File: config.mk
export PLATFORM = asap7
export DESIGN_NAME = rtc_set_ctrl
export DESIGN_NICKNAME = d
export VERILOG_FILES = /design/src/rtl/rtc_set_ctrl_pkg.sv /design/src/rtl/rtc_set_ctrl_bcd2_inc.sv /design/src/rtl/rtc_set_ctrl.sv
export SDC_FILE = /design/constraint.sdc
export NUM_CORES = 1
export LEC_CHECK = 0
export BUFFER_PORTS_ARGS = -buffer_cell BUFx4_ASAP7_75t_R
export CAP_MARGIN = 15
export CORE_AREA = 1 1 15.4 15.6
export CORNER = TC
export CTS_BUF_LIST = BUFx4_ASAP7_75t_R BUFx8_ASAP7_75t_R
export CTS_CLUSTER_DIAMETER = 5
export DETAILED_ROUTE_END_ITERATION = 16
export DIE_AREA = 0 0 16.4 16.6
export PLACE_DENSITY = 0.49
export SLEW_MARGIN = 20
export SYNTH_ARGS = -nofsm -noshare
export SYNTH_HDL_FRONTEND = slang
export SYNTH_HIERARCHICAL = 1
export SYNTH_MINIMUM_KEEP_SIZE = 0
export SYNTH_SLANG_ARGS = --single-unit
export TNS_END_PERCENT = 5
File: constraint.sdc
# times in ps, capacitances in fF
create_clock -name clk -period 684 [get_ports clk]
set_clock_uncertainty 10 [all_clocks]
set_input_delay 68.4 -clock clk [delete_from_list [all_inputs] [get_ports clk]]
set_output_delay 68.4 -clock clk [all_outputs]
set_load 1 [all_outputs]
File: src/rtl/rtc_set_ctrl_pkg.sv
// Shared state encoding, BCD field limits and field-select codes for the RTC time-set controller.
package rtc_set_ctrl_pkg;

    typedef enum logic [2:0] {
        ST_RUN     = 3'd0,
        ST_SET_HR  = 3'd1,
        ST_SET_MIN = 3'd2,
        ST_SET_SEC = 3'd3,
        ST_COMMIT  = 3'd4
    } state_t;

    localparam logic [7:0] HR_MAX = 8'h23;
    localparam logic [7:0] MS_MAX = 8'h59;

    localparam logic [1:0] FSEL_NONE = 2'b00;
    localparam logic [1:0] FSEL_HR   = 2'b01;
    localparam logic [1:0] FSEL_MIN  = 2'b10;
    localparam logic [1:0] FSEL_SEC  = 2'b11;

    function automatic logic is_set(state_t s);
        return (s == ST_SET_HR) || (s == ST_SET_MIN) || (s == ST_SET_SEC);
    endfunction

    function automatic logic [1:0] field_of(state_t s);
        case (s)
            ST_SET_HR:  return FSEL_HR;
            ST_SET_MIN: return FSEL_MIN;
            ST_SET_SEC: return FSEL_SEC;
            default:    return FSEL_NONE;
        endcase
    endfunction

endpackage

File: src/rtl/rtc_set_ctrl_bcd2_inc.sv
// Two-digit BCD increment with wrap at max; anything not a valid BCD value <= max becomes 00.
module bcd2_inc (
    input  logic [7:0] val,
    input  logic [7:0] max,
    output logic [7:0] res
);

    logic valid;

    always_comb begin
        // Plain numeric compare is safe once both digits are known to be 0..9.
        valid = (val[7:4] <= 4'd9) && (val[3:0] <= 4'd9) && (val <= max);
        res   = 8'h00;
        if (valid && (val != max)) begin
            if (val[3:0] == 4'd9)
                res = {val[7:4] + 4'd1, 4'd0};
            else
                res = {val[7:4], val[3:0] + 4'd1};
        end
    end

endmodule

File: src/rtl/rtc_set_ctrl.sv
// Time-set controller: gates the RTC count enable, sequences hr/min/sec editing from two
// buttons and commits the edited time with a single load pulse.
module rtc_set_ctrl
    import rtc_set_ctrl_pkg::*;
#(
    parameter int TIMEOUT_TICKS = 30,
    parameter int TO_W          = 5
) (
    input  logic       clk,
    input  logic       rst,
    input  logic       tick,
    input  logic       btn_mode,
    input  logic       btn_inc,
    input  logic [7:0] cur_hr,
    input  logic [7:0] cur_min,
    input  logic [7:0] cur_sec,
    output logic       run_en,
    output logic       load,
    output logic [7:0] ld_hr,
    output logic [7:0] ld_min,
    output logic [7:0] ld_sec,
    output logic [1:0] field_sel,
    output logic       blink
);

    state_t          state, state_nxt;
    logic            mode_q, inc_q;
    logic            mode_e, inc_e;
    logic [TO_W-1:0] to_cnt;
    logic            timeout;
    logic            set_nxt, stay;
    logic [1:0]      field_nxt;
    logic [7:0]      edit_hr, edit_min, edit_sec;
    logic [7:0]      inc_in, inc_max, inc_res;

    assign mode_e  = btn_mode & ~mode_q;
    assign inc_e   = btn_inc & ~inc_q;
    // A button edge restarts the idle window, so it always beats an expiring tick.
    assign timeout = tick && (to_cnt == TO_W'(TIMEOUT_TICKS - 1)) && !mode_e && !inc_e;

    always_ff @(posedge clk) begin
        if (rst)
            state <= ST_RUN;
        else
            state <= state_nxt;
    end

    always_comb begin
        state_nxt = state;
        case (state)
            ST_RUN:     if (mode_e) state_nxt = ST_SET_HR;
            ST_SET_HR:  if (mode_e) state_nxt = ST_SET_MIN;
                        else if (timeout) state_nxt = ST_RUN;
            ST_SET_MIN: if (mode_e) state_nxt = ST_SET_SEC;
                        else if (timeout) state_nxt = ST_RUN;
            ST_SET_SEC: if (mode_e) state_nxt = ST_COMMIT;
                        else if (timeout) state_nxt = ST_RUN;
            ST_COMMIT:  state_nxt = ST_RUN;
            default:    state_nxt = ST_RUN;
        endcase
    end

    always_comb begin
        run_en    = (state == ST_RUN) && tick;
        set_nxt   = is_set(state_nxt);
        stay      = set_nxt && (state_nxt == state);
        field_nxt = field_of(state_nxt);
        case (state)
            ST_SET_MIN: begin inc_in = edit_min; inc_max = MS_MAX; end
            ST_SET_SEC: begin inc_in = edit_sec; inc_max = MS_MAX; end
            default:    begin inc_in = edit_hr;  inc_max = HR_MAX; end
        endcase
    end

    bcd2_inc u_inc (
        .val (inc_in),
        .max (inc_max),
        .res (inc_res)
    );

    always_ff @(posedge clk) begin
        if (rst) begin
            // History starts high so a button held through reset produces no edge.
            mode_q    <= 1'b1;
            inc_q     <= 1'b1;
            to_cnt    <= '0;
            edit_hr   <= 8'h00;
            edit_min  <= 8'h00;
            edit_sec  <= 8'h00;
            load      <= 1'b0;
            ld_hr     <= 8'h00;
            ld_min    <= 8'h00;
            ld_sec    <= 8'h00;
            field_sel <= FSEL_NONE;
            blink     <= 1'b0;
        end else begin
            mode_q    <= btn_mode;
            inc_q     <= btn_inc;
            field_sel <= field_nxt;
            load      <= (state_nxt == ST_COMMIT);

            if (state_nxt == ST_COMMIT) begin
                ld_hr  <= edit_hr;
                ld_min <= edit_min;
                ld_sec <= edit_sec;
            end

            if (state == ST_RUN && mode_e) begin
                edit_hr  <= cur_hr;
                edit_min <= cur_min;
                edit_sec <= cur_sec;
            end else if (inc_e && !mode_e) begin
                case (state)
                    ST_SET_HR:  edit_hr  <= inc_res;
                    ST_SET_MIN: edit_min <= inc_res;
                    ST_SET_SEC: edit_sec <= inc_res;
                    default:    ;
                endcase
            end

            if (!stay || mode_e || inc_e)
                to_cnt <= '0;
            else if (tick)
                to_cnt <= to_cnt + TO_W'(1);

            if (!stay)
                blink <= 1'b0;
            else if (tick)
                blink <= ~blink;
        end
    end

endmodule

==> impl_metrics.json <==
{
  "outcome": "finished, final reports clean",
  "start_util": 0.246,
  "dieWidth_um": 16.4,
  "diodes": 0,
  "routedWlPerCell_um": 2.08,
  "num-nets-final": 460,
  "post-synth-top-area-fraction": 0.352,
  "grt_max_degree": 51,
  "hpwl_um": 849,
  "rows": 53,
  "slowest_stage": "DFFHQNx1",
  "cts_setup_buffers": 0,
  "drcViolationCount": 0,
  "synthCells": 376,
  "cts_tree": "done",
  "critPathKind": "reg2reg",
  "crit_chain": "INVx2, NAND2x1, OA211x2, AO21x1, INVx1, AO21x1, AO221x1, AO21x2, AND3x2, INVx1, OR2x2, OA211x2, AOI211x1",
  "die_area_um2": 272,
  "slew_headroom": 0.270,
  "yosysMostFrequentCell": "INVx1",
  "dp.cells": 526,
  "synth.distinct_cells": 45,
  "cts_sinks": 61,
  "worst_setup_path_end_kind": "register",
  "viasPerCell": 6.49,
  "drv_cap": 0,
  "first_global_vias": 3309,
  "cp.required_ps": 720,
  "cellPowerDensity_nw_per_um2": 3800,
  "synth_area_leaders": "DFFHQNx1, OAI22x1, NAND2x1",
  "maxSlewViolCount": 0,
  "ys.flop_type": "DFFHQNx1",
  "worstPathArrival_ps": 539,
  "cts_made_buffers": 9,
  "setup-violations-final": 0,
  "synth_commonest_cells": "INVx1, DFFHQNx1, NAND2x1",
  "vias": 3510,
  "die_y_um": 16.6,
  "grt_pass1_wl_mm": 1.74,
  "slowest_delay_ps": 85,
  "worst-path-buf-inv": 3,
  "grt_util_all_layers": 0.0508,
  "pre_cts_ws_ps": 186,
  "tightest_slew_ps": 234,
  "irDropWorstVdd_mv": 1.03,
  "crit_family": "compound AO/OA/AOI/OAI gates",
  "cts-root-buf": "BUFx4",
  "drtPass1Iterations": 4,
  "clkTransAtPathRegs_ps": 20,
  "gp_congestion": 0.557,
  "ys_async_sr_fraction": 0,
  "avgSynthCellArea_um2": 0.134,
  "period_share": 0.736,
  "coreArea_um2": 206,
  "ios": 58,
  "ant_nets": 0,
  "seq_area_frac_synth": 0.352,
  "finalCriticalPeriod_ps": 503,
  "yosysWarnings": 33,
  "portBuffers": 57,
  "finalSetupTns_ps": 0,
  "p_total_mw": 0.223,
  "drive_above_1_share": 0.345,
  "cts_hold_buf": 0,
  "synth-seq-cells": 61,
  "rsz0062_at_grt": "false",
  "p_leak_nw": 54.0,
  "instances_no_fill": 541,
  "worst_slack_ps": 181,
  "htree_levels": 3,
  "drt_iter0_drc": 87,
  "start_kind": "register",
  "syn-cell-area_um2": 50.5,
  "wl_mm": 1.12,
  "worstPathMaxFanout": 18,
  "grt_overflow": 0,
  "min_path_type": "in2reg",
  "yosysTopAreaCell": "DFFHQNx1",
  "clkLatencyLatePin_ps": 62,
  "synthToLayoutAreaGrowth_pct": 16.5,
  "finalHoldViolations": 0,
  "fmax_ghz": 1.99,
  "clockBufferDepth": 2,
  "post_cts_resized": 0
}
[metrics by stage]
stage               utilization  cell area (um^2)  hold WS [ps]
floorplan                     -              50.7          40.4
global placement          0.278              57.1          42.5
detailed placement        0.278              57.1          42.7
CTS                       0.286              58.8          24.6
global route              0.286              58.8          22.0
finish                    0.286              58.8          27.2
[power by group]
part	internal (mW)	switching [mW]	total (mW)
Sequential	0.109	0.00359	0.112
Combinational	0.0152	0.0165	0.0318
Clock	0.0400	0.0392	0.0792
Total	0.164	0.0593	0.223
[cell families after synthesis]
group | synth area share
and+or+nand+nor | 0.210
AOI/OAI and AO/OA | 0.285
buffers and inverters | 0.116
other | 0.00173
adders and majority gates | 0.00260
xor gates and xnor gates | 0.0321
DFF | 0.352
[cell type report]
| type | instances | area [um^2] |
|---|---|---|
| fill | 933 | 147 |
| multi-input combinational | 223 | 26.7 |
| clock buffer | 12 | 1.44 |
| clock inverter | 3 | 0.233 |
| inverter | 69 | 3.13 |
| tie | 7 | 0.306 |
| timing repair buffer | 60 | 6.08 |
| tap | 106 | 3.09 |
| sequential | 61 | 17.8 |
[cell usage in the layout, fill, tap and decap left out, types with 8 or more instances in the layout]
master,Yosys,routed
OA211x2,23,23
AOI211x1,15,15
AND3x2,8,8
AO21x1,19,19
NAND2x1,39,39
AND4x1,11,11
DFFHQNx1,61,61
INVx1,66,66
BUFx4,0,66
OR2x2,8,8
OAI22x1,25,25
[per-layer routing]
| layer | wire (um) | track usage | up-vias |
|---|---|---|---|
| M1 | - | - | 1408 |
| M2 | 495 | 0.125 | 1915 |
| M3 | 505 | 0.0884 | 148 |
| M4 | 80 | 0.0172 | 39 |
| M5 | 42 | 0.0198 | 0 |
| M6 | 0 | 0 | 0 |
| M7 | 0 | 0 | - |
[worst paths after layout]
check / cells past startpoint / slack (ps) / startpoint / to
min: 2 / 27 / btn_inc / inc_q
max: 13 / 181 / state[0] / edit_hr[4]
max reg2reg: 13 / 181 / state[0] / edit_hr[4]
min reg2reg: 1 / 43 / ld_hr[6] / ld_hr[6]
[sequential cells by signal (all words and copies together) (netlist names)]
name and cells:
edit_hr 8, edit_min 8, edit_sec 8, ld_hr 8
ld_min 8, ld_sec 8, to_cnt 5, state 3
field_sel 2, blink 1, inc_q 1, mode_q 1
No activity file was read; power rests on OpenSTA's default activity.
